===== config.mk =====
export PLATFORM = ihp-sg13g2
export DESIGN_NAME = uart_rx_framer
export DESIGN_NICKNAME = d
export VERILOG_FILES = /design/src/rtl/uart_pkg.sv /design/src/rtl/uart_rx_sync.sv /design/src/rtl/uart_rx_framer.sv
export SDC_FILE = /design/constraint.sdc
export NUM_CORES = 1
export LEC_CHECK = 0
export BUFFER_PORTS_ARGS = -buffer_cell sg13g2_buf_2
export CAP_MARGIN = 30
export CORE_MARGIN = 24
export CORE_UTILIZATION = 35
export CTS_BUF_LIST = sg13g2_buf_16
export DETAILED_ROUTE_END_ITERATION = 12
export PLACE_DENSITY_LB_ADDON = 0.2
export RECOVER_POWER = 50
export SLEW_MARGIN = 20
export SYNTH_ARGS = -nofsm -noshare
export SYNTH_HDL_FRONTEND = slang
export SYNTH_SLANG_ARGS = --single-unit

===== constraint.sdc =====
create_clock -name clk -period 1.3 [get_ports clk]
set_input_delay 0.13 -clock clk [delete_from_list [all_inputs] [get_ports clk]]
set_output_delay 0.13 -clock clk [all_outputs]
set_load 0.1 [all_outputs]

===== src/rtl/uart_pkg.sv =====
// uart_pkg -- shared types and defaults for the UART receive framer.
//   rx_state_e      : receive FSM state encoding (PARITY only reachable when
//                     UART_RX_PARITY_EN is defined)
//   DEF_CLK_PER_BIT : default clk cycles per UART bit
//   DEF_DATA_BITS   : default data bits per frame
package uart_pkg;

  localparam int unsigned DEF_CLK_PER_BIT = 434;
  localparam int unsigned DEF_DATA_BITS   = 8;

  typedef enum logic [2:0] {
    ST_IDLE   = 3'd0,
    ST_START  = 3'd1,
    ST_DATA   = 3'd2,
    ST_PARITY = 3'd3,
    ST_STOP   = 3'd4
  } rx_state_e;

endpackage


===== src/rtl/uart_rx_sync.sv =====
// uart_rx_sync -- two-flop synchroniser for the asynchronous rx line plus a
// falling-edge detector on the synchronised value.
//   clk        : system clock
//   reset      : synchronous, active-high; all flops reset to 1 (line idle)
//   rx_i       : asynchronous serial input
//   rx_sync_o  : synchronised rx
//   fall_o     : high for one cycle when synchronised rx goes 1 -> 0
module uart_rx_sync (
  input  logic clk,
  input  logic reset,
  input  logic rx_i,
  output logic rx_sync_o,
  output logic fall_o
);

  logic meta_q;
  logic sync_q;
  logic prev_q;

  // Synchroniser chain plus one history flop for edge detection.
  always_ff @(posedge clk) begin
    if (reset) begin
      meta_q <= 1'b1;
      sync_q <= 1'b1;
      prev_q <= 1'b1;
    end else begin
      meta_q <= rx_i;
      sync_q <= meta_q;
      prev_q <= sync_q;
    end
  end

  assign rx_sync_o = sync_q;
  assign fall_o    = prev_q & ~sync_q;

endmodule


===== src/rtl/uart_rx_framer.sv =====
// uart_rx_framer -- UART receiver: start-bit qualification, mid-bit sampling,
// LSB-first data capture and stop-bit checking.
// Optional feature: define UART_RX_PARITY_EN to add an even-parity bit after
// the data bits and the parity_err output.
//   clk        : system clock (rising edge)
//   reset      : synchronous, active-high
//   rx         : asynchronous serial line, idles high
//   data_out   : last good received word, LSB = first bit on the line
//   valid      : one-cycle pulse, data_out updated this cycle
//   frame_err  : one-cycle pulse, stop bit sampled low
//   busy       : high whenever the FSM is not idle
//   parity_err : one-cycle pulse, parity mismatch (UART_RX_PARITY_EN only)
module uart_rx_framer
  import uart_pkg::*;
#(
  parameter int unsigned CLK_PER_BIT = DEF_CLK_PER_BIT,
  parameter int unsigned DATA_BITS   = DEF_DATA_BITS
) (
  input  logic                 clk,
  input  logic                 reset,
  input  logic                 rx,
  output logic [DATA_BITS-1:0] data_out,
  output logic                 valid,
  output logic                 frame_err,
  output logic                 busy
`ifdef UART_RX_PARITY_EN
  ,
  output logic                 parity_err
`endif
);

  localparam int unsigned TW = $clog2(CLK_PER_BIT);
  localparam int unsigned IW = $clog2(DATA_BITS + 1);

  // Half-bit load centres the start-bit sample; full-bit reloads keep every
  // later sample at the centre of its bit.
  localparam logic [TW-1:0] HALF_LOAD = TW'(CLK_PER_BIT / 2 - 1);
  localparam logic [TW-1:0] FULL_LOAD = TW'(CLK_PER_BIT - 1);
  localparam logic [IW-1:0] LAST_IDX  = IW'(DATA_BITS - 1);

  logic rx_s;
  logic fall_s;

  rx_state_e            state_q, state_d;
  logic [TW-1:0]        timer_q, timer_d;
  logic [IW-1:0]        idx_q, idx_d;
  logic [DATA_BITS-1:0] shift_q, shift_d;
  logic [DATA_BITS-1:0] data_q, data_d;
  logic                 valid_q, valid_d;
  logic                 ferr_q, ferr_d;
  logic                 busy_q, busy_d;
  // Set after a bad stop bit: hold off IDLE until the line returns high so a
  // held-low break reports only once.
  logic                 brk_q, brk_d;
`ifdef UART_RX_PARITY_EN
  logic                 perr_q, perr_d;
  logic                 par_bad_q, par_bad_d;
`endif

  logic timer_zero_s;

  uart_rx_sync u_sync (
    .clk       (clk),
    .reset     (reset),
    .rx_i      (rx),
    .rx_sync_o (rx_s),
    .fall_o    (fall_s)
  );

  assign timer_zero_s = (timer_q == '0);

  // State and datapath registers.
  always_ff @(posedge clk) begin
    if (reset) begin
      state_q   <= ST_IDLE;
      timer_q   <= '0;
      idx_q     <= '0;
      shift_q   <= '0;
      data_q    <= '0;
      valid_q   <= 1'b0;
      ferr_q    <= 1'b0;
      busy_q    <= 1'b0;
      brk_q     <= 1'b0;
`ifdef UART_RX_PARITY_EN
      perr_q    <= 1'b0;
      par_bad_q <= 1'b0;
`endif
    end else begin
      state_q   <= state_d;
      timer_q   <= timer_d;
      idx_q     <= idx_d;
      shift_q   <= shift_d;
      data_q    <= data_d;
      valid_q   <= valid_d;
      ferr_q    <= ferr_d;
      busy_q    <= busy_d;
      brk_q     <= brk_d;
`ifdef UART_RX_PARITY_EN
      perr_q    <= perr_d;
      par_bad_q <= par_bad_d;
`endif
    end
  end

  // Next-state, bit timing and output pulse generation.
  always_comb begin
    state_d   = state_q;
    idx_d     = idx_q;
    shift_d   = shift_q;
    data_d    = data_q;
    valid_d   = 1'b0;
    ferr_d    = 1'b0;
    brk_d     = brk_q;
`ifdef UART_RX_PARITY_EN
    perr_d    = 1'b0;
    par_bad_d = par_bad_q;
`endif
    if (!timer_zero_s) begin
      timer_d = timer_q - TW'(1);
    end else begin
      timer_d = timer_q;
    end

    case (state_q)
      ST_IDLE: begin
        brk_d = 1'b0;
        if (fall_s) begin
          timer_d = HALF_LOAD;
          state_d = ST_START;
        end else begin
          state_d = ST_IDLE;
        end
      end

      ST_START: begin
        if (timer_zero_s) begin
          if (!rx_s) begin
            timer_d = FULL_LOAD;
            idx_d   = '0;
            state_d = ST_DATA;
          end else begin
            // Start bit gone high again: treat as a glitch.
            state_d = ST_IDLE;
          end
        end else begin
          state_d = ST_START;
        end
      end

      ST_DATA: begin
        if (timer_zero_s) begin
          shift_d = {rx_s, shift_q[DATA_BITS-1:1]};
          timer_d = FULL_LOAD;
          if (idx_q == LAST_IDX) begin
            idx_d = '0;
`ifdef UART_RX_PARITY_EN
            state_d = ST_PARITY;
`else
            state_d = ST_STOP;
`endif
          end else begin
            idx_d = idx_q + IW'(1);
          end
        end else begin
          state_d = ST_DATA;
        end
      end

`ifdef UART_RX_PARITY_EN
      ST_PARITY: begin
        if (timer_zero_s) begin
          // Even parity: data plus parity bit must hold an even count of ones.
          par_bad_d = ^{rx_s, shift_q};
          timer_d   = FULL_LOAD;
          state_d   = ST_STOP;
        end else begin
          state_d = ST_PARITY;
        end
      end
`endif

      ST_STOP: begin
        if (brk_q) begin
          if (rx_s) begin
            brk_d   = 1'b0;
            state_d = ST_IDLE;
          end else begin
            state_d = ST_STOP;
          end
        end else if (timer_zero_s) begin
          if (rx_s) begin
            state_d = ST_IDLE;
`ifdef UART_RX_PARITY_EN
            if (par_bad_q) begin
              perr_d = 1'b1;
            end else begin
              data_d  = shift_q;
              valid_d = 1'b1;
            end
`else
            data_d  = shift_q;
            valid_d = 1'b1;
`endif
          end else begin
            ferr_d  = 1'b1;
            brk_d   = 1'b1;
            state_d = ST_STOP;
          end
        end else begin
          state_d = ST_STOP;
        end
      end

      default: begin
        state_d = ST_IDLE;
      end
    endcase

    busy_d = (state_d != ST_IDLE);
  end

  assign data_out  = data_q;
  assign valid     = valid_q;
  assign frame_err = ferr_q;
  assign busy      = busy_q;
`ifdef UART_RX_PARITY_EN
  assign parity_err = perr_q;
`endif

endmodule


# Word level (Yosys, flattened, before mapping)
# Cells that the tools add are included.
[word_totals]
out_inout_bits = 11
input_bits = 3
word_cells = 61
reg_bits = 39
[classes]
n_addsub = 2
n_reduce_logical = 10
bitwise = 5
n_eq_ne = 7
n_mux = 25
[ops]
columns = ["operator", "n"]
rows = [
  ["9-bit two-way mux", 5],
  ["9-bit one-hot mux with 3 select lines", 1],
  ["3-bit two-way mux", 6],
  ["4-bit two-way mux", 4],
  ["3-bit one-hot mux with 4 select lines", 1],
  ["9-bit zero test", 1],
  ["9-bit by 1-bit subtractor with 9-bit output, second input constant", 1],
  ["4-bit one-hot mux with 2 select lines", 1],
  ["4-bit AND reduction", 2],
  ["2-bit != test, second input constant", 3],
  ["1-bit two-way mux", 5],
  ["4-bit by 1-bit adder with 4-bit output, second input constant", 1],
  ["4-bit by 3-bit equality test with 1-bit output, second input constant", 1],
  ["1-bit inverter", 4],
  ["2-bit nonzero test", 2],
  ["4-bit OR reduction", 1],
  ["3-bit by 1-bit equality test with 1-bit output, second input constant", 1],
  ["3-bit by 2-bit equality test with 1-bit output, second input constant", 1],
  ["3-bit equality test, second input constant", 1],
  ["3-bit zero test", 1],
  ["3-bit nonzero test", 1],
  ["3-bit OR reduction", 1],
  ["2-bit two-way mux", 1],
  ["1-bit one-hot mux with 2 select lines", 1],
  ["2 further kinds", 2],
]

# Logic depth before layout (Yosys ltp)
# Gate-level depths: netlist of run 1.
[logic_depth]
word_depth = 5
depth_mapped = 7
depth_no_buf = 5

# Cells and area by module
# A second synthesis of run 1 with hierarchy kept.
[hier_totals]
cells_unflattened = 199
hier_area_um2 = 3414.7
[modules_own_cells]
columns = ["module", "n_inst", "area_per_inst_um2", "cells_each", "seq_area_each_um2"]
rows = [
  ["uart_rx_framer", 1, 3224.2, 191, 1763.6],
  ["uart_rx_sync", 1, 190.5, 8, 147.0],
]

# Worst setup path after synthesis of run 1
# No wires, ideal clock.
[synth_timing]
kind = "register -> register"
from = "reg timer_q[0]"
to = "reg data_q[0], in the netlist data_out[0]"
required_time_ps = 1174
t_arrival_ps = 1168
synth_period_minus_slack_ps = 1294
path_stages_with_launch = 8
path_slack_ps = 6
path_cell_list = "dfrbpq_1 -> or4_1 -> buf_4 -> nor4_2 -> nand4_1 -> buf_4 -> nand2_1 -> a21oi_1"
[synth_between]
elab_chain_len = 2
[synth_lines]
columns = ["item", "line", "text"]
rows = [
  ["start, declared", "uart_rx_framer.sv:45", "logic [TW-1:0] timer_q, timer_d;"],
  ["start signal, assigned", "uart_rx_framer.sv:90", "timer_q <= timer_d;"],
  ["9-bit zero test", "uart_rx_framer.sv:70", "assign timer_zero_s = (timer_q == '0);"],
  ["4-bit AND reduction (no source line)", "--", ""],
  ["end signal, assigned", "uart_rx_framer.sv:93", "data_q <= data_d;"],
  ["end, declared", "uart_rx_framer.sv:48", "logic [DATA_BITS-1:0] data_q, data_d;"],
]
# Every way passes these cells.
# A chain may end at the register's enable or synchronous reset.

# Final worst setup path of run 1
[layout_timing]
from = "reg timer_q[2]"
to = "reg idx_q[2]"
[layout_between]
elab_chain_len = 3
elab_cells_between_ends = 4
[layout_lines]
columns = ["item", "line", "text"]
rows = [
  ["9-bit zero test *", "uart_rx_framer.sv:70", ""],
  ["2-bit != test (no source line)", "--", ""],
  ["4-bit AND reduction (no source line) *", "--", ""],
  ["end signal, assigned", "uart_rx_framer.sv:91", "idx_q <= idx_d;"],
  ["end, declared", "uart_rx_framer.sv:46", "logic [IW-1:0] idx_q, idx_d;"],
]
# Every way passes the cells marked *; elsewhere a longest branch is shown, timed or not.

==> results.sh, run 1 <==
export IMPL_critPathCaptureType="register"
export IMPL_tightest_slew_ps=429
export IMPL_sw_frac_of_total=0.192
export IMPL_htree_levels=3
export IMPL_max_cap_violations=0
export IMPL_netlist_top_cell_by_area="dfrbpq_1"
export IMPL_cts_path_max_buffers=2
export IMPL_postSynthCellCount=197
export IMPL_io_buffer_count=13
export IMPL_cts_tree="done"
export IMPL_cts_buffers=9
export IMPL_area_growth_pct=26.6
export IMPL_power_density_nw_per_um2=863
export IMPL_routedWlPerCell_um=20.1
export IMPL_vias=1475
export IMPL_worst_setup_path_start_kind="register"
export IMPL_cp_arrival_ps=1250
export IMPL_leakage_nw=329
export IMPL_reg2reg_slack_ps=80
export IMPL_ys_warn_count=1
export IMPL_fmax_ghz=0.821
export IMPL_core_area_sq_um=9210
export IMPL_grt_pass1_vias=1531
export IMPL_skew_ps=2.87
export IMPL_pwr_share_comb=0.129
export IMPL_drt_iter0_markers=92
export IMPL_synth_area_sq_um=3330
export IMPL_min_path_type="input pin to register"
export IMPL_crit_type="register to register"
export IMPL_clock_sinks=39
export IMPL_synth_mux_area_frac=0
export IMPL_synth_cell_types=28
export IMPL_synth_area_leaders="dfrbpq_1 (57%), a21oi_1 (10%), nand2_1 (8.1%)"
export IMPL_drv_fanout=0
export IMPL_grt_pass1_wl_mm=9.14
export IMPL_synthXorXnorAreaFrac=0.0131
export IMPL_peakVddDrop_uv=8120
export IMPL_clockRootBuffer="buf_16"
export IMPL_hpwl_mm=4.17
export IMPL_synth_comb_area_leader="simple AND/OR/NAND/NOR gates"
export IMPL_drt_antenna_violating_nets=0
export IMPL_drc=0
export IMPL_nets=274
export IMPL_internal_power_mw=2.94
export IMPL_die_area_sq_um=21200
export IMPL_insertedDiodeCount=0
export IMPL_grt_max_degree=9
export IMPL_routed_via_density=5.46
export IMPL_die_w_um=145
export IMPL_synth_ff_type="dfrbpq_1"
export IMPL_taps=0
export IMPL_synthSimpleGateAreaFrac=0.242
export IMPL_num_rows=25
export IMPL_clock_latency_ps=160
export IMPL_placed_cell_area_sq_um=3800
export IMPL_fin_crit_sh=0.936
export IMPL_clkTransAtPathRegs_ps=20
export IMPL_die_h_um=145
export IMPL_p_sw_uw=697
export IMPL_final_hold_viol_count=0
export IMPL_routed_wirelength_mm=5.44
export IMPL_ioPinCount=14
export IMPL_start_util=0.361
export IMPL_syn_avg_cell_area_sq_um=16.9
export IMPL_drv_slew=0
export IMPL_cp_required_ps=1330
export IMPL_pwr_share_seq=0.488
export IMPL_gp_congestion=0.470
export IMPL_yosysSeqAreaShare=0.574
export IMPL_slew_limit_headroom=0.829
export IMPL_cp_max_fo=7
export IMPL_status="finished clean"
export IMPL_ys_top_cells_by_count="dfrbpq_1 (39), a21oi_1 (38), nand2_1 (37), o21ai_1 (13), nor2_1 (12)"
export IMPL_synth_most_common_cell="dfrbpq_1"
export IMPL_min_period_ps=1220
export IMPL_synth_compound_area_frac=0.139
export IMPL_yosysTopAreaCellShare=0.574
export IMPL_setup_viol=0
export IMPL_clock_power_share=0.383
export IMPL_gr_usage_all_layers=0.0393
export IMPL_design_area_sq_um=4210
export IMPL_grt_overflow=0
export IMPL_dr_pass1_iters=4
export IMPL_drive_above_1_share=0.0741
export IMPL_post_route_util=0.457
export IMPL_ys_ff_latch=39
export IMPL_tns_ps=0
export IMPL_antenna_found_initial=0
export IMPL_rsz0062_at_grt="no"
-- routing by layer --
metal   global-route usage  routed length [um]  vias up
Metal1                   -                   -      813
Metal3              0.0623                2520       10
Metal2              0.0990                2880      652
Metal4                   0                  34        0
Metal5                   0                   0        -
-- power groups by stage --
stage	Sequential [mW]	Clock (mW)	Combinational [mW]
2_1_floorplan	1.79	0	0.347
3_3_place_gp	1.78	0	0.459
3_5_place_dp	1.78	0	0.457
4_1_cts	1.77	1.42	0.459
5_1_grt	1.78	1.47	0.524
6_report	1.77	1.39	0.469
-- layout by cell type, fill, tap and decap left out, types with 5 or more instances in the layout --
| cell | n |
|---|---|
| dfrbpq_1 | 39 |
| tiehi | 39 |
| a21oi_1 | 38 |
| nand2_1 | 37 |
| buf_1 | 27 |
| o21ai_1 | 13 |
| nor2_1 | 12 |
| buf_16 | 9 |
| nor2b_1 | 6 |
| inv_1 | 5 |
| nor3_1 | 5 |
| or2_1 | 5 |
-- cell families after synthesis --
logic type / Yosys count
other cells: 1
xor+xnor: 3
simple gates: 91
buf+inv: 12
flops: 39
compound gates: 51
-- state kept, by name (all words and copies together), names as in the netlist, 3 cells and up --
name,flops
data_out,8
idx_q,4
state_q,3
shift_q,8
timer_q,9
-- layout make-up --
class	instances	area, sq um
Clock inverter	1	5.44
Clock buffer	9	408
Fill cell	572	5000
Inverter	4	21.8
Timing Repair Buffer	33	270
Tie cell	39	283
Multi-Input combinational cell	145	1310
Sequential cell	39	1910
-- worst max-delay path, cell delays in order (launching register included) --
cell	delay [ps]
dfrbpq_1	180
or4_1	240
nor4_2	170
buf_2	170
and4_1	170
o21ai_1	60
a21oi_1	90
-- what timing repair did --
action                                  CTS  global route
endpoints found under the setup margin    0             6
resized for setup                         0             1
setup buffers                             0             2
hold endpoints to repair                  0             0
hold buffers                              0             0
-- metrics by stage --
stage	worst slack (ps)	hold slack [ps]	total power, mW	cells
floorplan	6.07	235	2.13	235
global placement	101	270	2.24	258
detailed placement	82.7	277	2.24	258
CTS	79.8	126	3.65	268
global route	1.87	136	3.77	270
finish	82.7	135	3.63	270
-- path summary, 6_finish.rpt --
kind,startpoint,cells after the start,end
worst max register to register,timer_q[2],6,idx_q[2]
worst min register to register,u_sync.meta_q,1,u_sync.rx_sync_o
worst min-delay path,rx,2,u_sync.meta_q
worst max-delay path,timer_q[2],6,idx_q[2]
No activity file was read; power rests on OpenSTA's default activity.
==> inputs of run 2 (changes only) <==
ABC_CLOCK_PERIOD_IN_PS = 1250   (was unset)
CORE_MARGIN = 22   (was 24)
clock period = 1.25 ns   (was 1.3 ns; I/O delays follow)
==> run 2 against run 1 <==
Effect of this change: combinational power is 41% higher; critical path depth did not move; cell area is 4.6% higher; sequential cell count is the same; sequential share of layout area is 2.0 points lower; critical endpoint is now timer_q[8]; highest routed layer unchanged; utilization rose by 2.3 points; final cell count up 5.9%; die area shrank 5.4%; clock skew hardly changed.
==> results.sh, run 2 (same netlist as run 1, synthesis figures left out) <==
export IMPL_wl_metal3_mm=2.49
export IMPL_final_common_cell="tiehi"
export IMPL_cp_max_fo=3
export IMPL_placed_cell_area_sq_um=3860
export IMPL_clkTransAtPathRegs_ps=20
export IMPL_gr_usage_all_layers=0.0416
export IMPL_cp_common_cell="or4_1"
export IMPL_whs_ps=132
export IMPL_use_metal2=0.103
export IMPL_metal4_length_um=113
export IMPL_mostFrequentLayoutCells="tiehi (39), dfrbpq_1 (38), nand2_1 (36), a21oi_1 (35), buf_1 (34)"
export IMPL_instances_no_fill=286
export IMPL_pwr_share_seq=0.461
export IMPL_crit_type="register to register"
export IMPL_sw_frac_of_total=0.198
export IMPL_routed_via_density=5.36
export IMPL_die_h_um=141
export IMPL_drive_above_1_share=0.105
export IMPL_drv_fanout=0
export IMPL_gp_congestion=0.463
export IMPL_wl_metal2_mm=2.96
export IMPL_clock_latency_ps=160
export IMPL_grt_pass1_vias=1598
export IMPL_critPathCaptureType="register"
export IMPL_grt_max_degree=9
export IMPL_area_growth_pct=32.5
export IMPL_worstPathCellList="or4_1, buf_2, or3_1, or2_1, or4_1, a21oi_1"
export IMPL_crit_family="simple AND/OR/NAND/NOR gates"
export IMPL_design_area_sq_um=4410
export IMPL_worst_setup_path_start_kind="register"
export IMPL_critPathMaxStageDelay_ps=250
export IMPL_clock_sinks=39
export IMPL_vias=1533
export IMPL_cts_tree="done"
export IMPL_max_cap_violations=0
export IMPL_fin_crit_sh=0.965
export IMPL_antenna_found_initial=0
export IMPL_path_buf_inv=1
export IMPL_power_density_nw_per_um2=902
export IMPL_top_register="timer_q"
export IMPL_routedWlPerCell_um=19.5
export IMPL_core_area_sq_um=9160
export IMPL_cp_required_ps=1290
export IMPL_setup_viol=0
export IMPL_tightest_slew_ps=428
export IMPL_min_period_ps=1210
export IMPL_insertedDiodeCount=0
export IMPL_drc=0
export IMPL_cp_arrival_ps=1240
export IMPL_post_route_util=0.481
export IMPL_clockRootBuffer="buf_16"
export IMPL_use_metal4=0
export IMPL_routed_wirelength_mm=5.57
export IMPL_rsz0062_at_grt="yes"
export IMPL_cts_path_max_buffers=2
export IMPL_num_rows=25
export IMPL_drv_slew=0
export IMPL_slew_limit_headroom=0.829
export IMPL_cts_buffers=9
export IMPL_skew_ps=3.12
export IMPL_clock_power_share=0.373
export IMPL_io_buffer_count=13
export IMPL_p_sw_uw=786
export IMPL_taps=0
export IMPL_reg2reg_slack_ps=40
export IMPL_status="finished clean"
export IMPL_fmax_ghz=0.829
export IMPL_tns_ps=0
export IMPL_nets=284
export IMPL_drt_iter0_markers=55
export IMPL_power_mw=3.97
export IMPL_pwr_share_comb=0.166
export IMPL_grt_metal3_usage=0.0679
export IMPL_start_util=0.363
export IMPL_grt_pass1_wl_mm=9.07
export IMPL_leakage_nw=320
export IMPL_ioPinCount=14
export IMPL_pre_cts_ws_ps=-4.76
export IMPL_die_area_sq_um=20000
export IMPL_die_w_um=141
export IMPL_layout_setup_ws_ps=44.0
export IMPL_final_hold_viol_count=0
export IMPL_critPathSlowestCell="or4_1"
export IMPL_htree_levels=3
export IMPL_min_path_type="input pin to register"
export IMPL_fill_cells=553
export IMPL_hpwl_mm=4.04
export IMPL_dp_cells=264
export IMPL_largest_reg_flops=9
export IMPL_dr_pass1_iters=4
export IMPL_grt_overflow=0
export IMPL_grt_busiest_layer="Metal2"
export IMPL_internal_power_mw=3.19
export IMPL_peakVddDrop_uv=4120
export IMPL_drt_antenna_violating_nets=0
==> run 2: cell count changes in the layout (fill, tap and decap cells not counted), sizes merged <==
cell and change:
buf +10, inv +6
==> run 2: worst reg2reg max path: cells and delay by family, from the launching register on <==
kind	cells	stage delay [ps]
buf+inv	1	110
compound gates	1	70
simple gates	4	720
flops	1	180
==> run 2: worst paths after layout <==
path | from | endpoint | depth (start not counted)
min reg2reg | idx_q[3] | idx_q[3] | 2
max reg2reg | timer_q[0] | timer_q[8] | 6
max | timer_q[0] | timer_q[8] | 6
min | rx | u_sync.meta_q | 2
==> run 2: power groups by stage <==
stage	registers (mW)	clock network [mW]	logic [mW]
5_1_grt	1.84	1.56	0.732
4_1_cts	1.83	1.52	0.525
3_5_place_dp	1.84	0	0.497
6_report	1.83	1.48	0.659
2_1_floorplan	1.86	0	0.359
3_3_place_gp	1.84	0	0.495
==> run 2: cell type report <==
cell class	instances	area (sq um)	area share
flip-flops and latches	39	1910	0.434
multi-input cells	145	1340	0.305
clock buffers	9	408	0.0927
repair buffers	43	397	0.0902
tie cells	39	283	0.0643
clock inverters	7	38.1	0.00865
inverters	4	21.8	0.00494
==> run 2: per-layer routing <==
| metal | part of all wire | up-vias |
|---|---|---|
| Metal3 | 0.45 | 16 |
| Metal2 | 0.53 | 677 |
| Metal5 | 0 | - |
| Metal1 | - | 840 |
| Metal4 | 0.020 | 0 |
==> run 2: timing repair <==
| item | CTS | global route |
|---|---|---|
| hold buffers | 0 | 0 |
| setup buffers | 3 | 4 |
| pin swaps | 4 | 9 |
| gates resized for setup | 0 | 13 |
| setup endpoints to repair | 6 | 27 |
==> inputs of run 3 (changes only) <==
CTS_BUF_LIST = sg13g2_buf_4 sg13g2_buf_8   (was sg13g2_buf_16)
==> run 3 against run 2 <==
Effect of this change: the flow now finishes with violations (negative setup slack); combinational power rose by 16%; clock power fell by 61%; via count rose by 4.0%; utilization fell by 1.7 points; register-to-register slack got worse by 50 ps; critical path depth rose by 2; sequential share of layout area rose by 1.6 points; worst setup slack got worse by 52 ps.
==> results.sh, run 3 (same netlist as run 1, synthesis figures left out) <==
export IMPL_nets=290
export IMPL_routed_via_density=5.46
export IMPL_fin_crit_sh=1.01
export IMPL_vias=1594
export IMPL_instances_no_fill=292
export IMPL_mostFrequentLayoutCells="tiehi (39), dfrbpq_1 (38), buf_1 (38), nand2_1 (31), a21oi_1 (30)"
export IMPL_routed_wirelength_mm=5.69
export IMPL_dp_cells=264
export IMPL_design_area_sq_um=4250
export IMPL_taps=0
export IMPL_drt_antenna_violating_nets=0
export IMPL_fill_cells=577
export IMPL_crit_type="register to register"
export IMPL_hpwl_mm=4.04
export IMPL_violations="negative setup slack"
export IMPL_htree_levels=3
export IMPL_cp_max_fo=6
export IMPL_antenna_found_initial=0
export IMPL_leakage_nw=319
export IMPL_insertedDiodeCount=0
export IMPL_start_util=0.363
export IMPL_area_growth_pct=27.7
export IMPL_top_register="timer_q"
export IMPL_cp_required_ps=1360
export IMPL_tightest_slew_ps=426
export IMPL_power_density_nw_per_um2=745
export IMPL_ioPinCount=14
export IMPL_max_cap_violations=0
export IMPL_drt_iter0_markers=85
export IMPL_grt_pass1_vias=1629
export IMPL_gr_usage_all_layers=0.0412
export IMPL_layout_setup_ws_ps=-7.60
export IMPL_cts_tree="done"
export IMPL_die_area_sq_um=20000
export IMPL_slew_limit_headroom=0.830
export IMPL_grt_pass1_wl_mm=8.99
export IMPL_dr_pass1_iters=4
export IMPL_routedWlPerCell_um=19.5
export IMPL_drc=0
export IMPL_largest_reg_flops=9
export IMPL_cp_arrival_ps=1370
export IMPL_placed_cell_area_sq_um=3860
export IMPL_drive_above_1_share=0.154
export IMPL_grt_max_degree=9
export IMPL_gp_congestion=0.463
export IMPL_critPathCaptureType="register"
export IMPL_final_common_cell="tiehi"
export IMPL_reg2reg_slack_ps=-8
export IMPL_io_buffer_count=13
export IMPL_min_path_type="input pin to register"
export IMPL_clkTransAtPathRegs_ps=50
export IMPL_wl_metal2_mm=2.86
export IMPL_clock_sinks=39
export IMPL_skew_ps=7.59
export IMPL_cts_path_max_buffers=2
export IMPL_clockRootBuffer="buf_4"
export IMPL_num_rows=25
export IMPL_min_period_ps=1260
export IMPL_power_mw=3.17
export IMPL_peakVddDrop_uv=3910
export IMPL_fmax_ghz=0.795
export IMPL_status="complete, but fails checks"
export IMPL_clock_latency_ps=230
export IMPL_die_w_um=141
export IMPL_grt_overflow=0
export IMPL_rsz0062_at_grt="yes"
export IMPL_drv_fanout=0
export IMPL_die_h_um=141
export IMPL_setup_viol=2
export IMPL_metal4_length_um=220
export IMPL_final_hold_viol_count=0
export IMPL_drv_slew=0
export IMPL_worst_setup_path_start_kind="register"
export IMPL_cts_buffers=9
export IMPL_core_area_sq_um=9160
export IMPL_wl_metal3_mm=2.61
run 3: path summary, 6_finish.rpt:
kind         startpoint       endpoint  depth (start not counted)
max reg2reg  timer_q[0]       idx_q[2]                          8
min reg2reg    idx_q[3]       idx_q[3]                          2
min                  rx  u_sync.meta_q                          2
max          timer_q[0]       idx_q[2]                          8
run 3: layout make-up:
type                            count  area (sq um)  share of cell area
Inverter                            4          21.8             0.00513
Clock inverter                      7          38.1             0.00897
Multi-Input combinational cell    145          1410               0.331
Timing Repair Buffer               49           454               0.107
Tie cell                           39           283              0.0666
Clock buffer                        9           131              0.0308
Sequential cell                    39          1910               0.450
run 3: worst max-delay path, stage by stage (launching register included):
cell      delay (ps)
dfrbpq_2         180
or4_1            230
buf_2            100
nor4_2           130
buf_2            140
buf_8             80
and4_1           160
o21ai_1           60
a21oi_1           70
run 3: stage by stage:
step,setup TNS [ps],setup slack [ps],hold WS (ps),utilization
6_report,-11.4,-7.60,60.2,0.464
5_1_grt,-756,-58.6,43.1,0.464
4_1_cts,0,10.7,34.4,0.442
3_5_place_dp,-4.76,-4.76,270,0.421
3_3_place_gp,0,29.4,269,0.421
2_1_floorplan,0,7.22,230,-
run 3: report_power, final:
group          switching [mW]  internal (mW)  total (mW)
Clock                   0.299          0.281       0.581
Sequential             0.0338           1.79        1.82
Combinational           0.370          0.392       0.762
Total                   0.703           2.46        3.17
run 3: what timing repair did:
| action | 4_1_cts | 5_1_grt |
|---|---|---|
| setup endpoints to repair | 3 | 28 |
| setup buffers | 3 | 10 |
| hold buffers | 0 | 0 |
| resized for setup | 0 | 29 |
| pin swaps | 4 | 15 |
run 3: routing by layer:
layer	global-route usage	vias to the layer above	share of wire
Metal1	-	850	-
Metal2	0.0931	706	0.50
Metal3	0.0718	38	0.46
Metal4	0.00260	0	0.039
Metal5	0	-	0
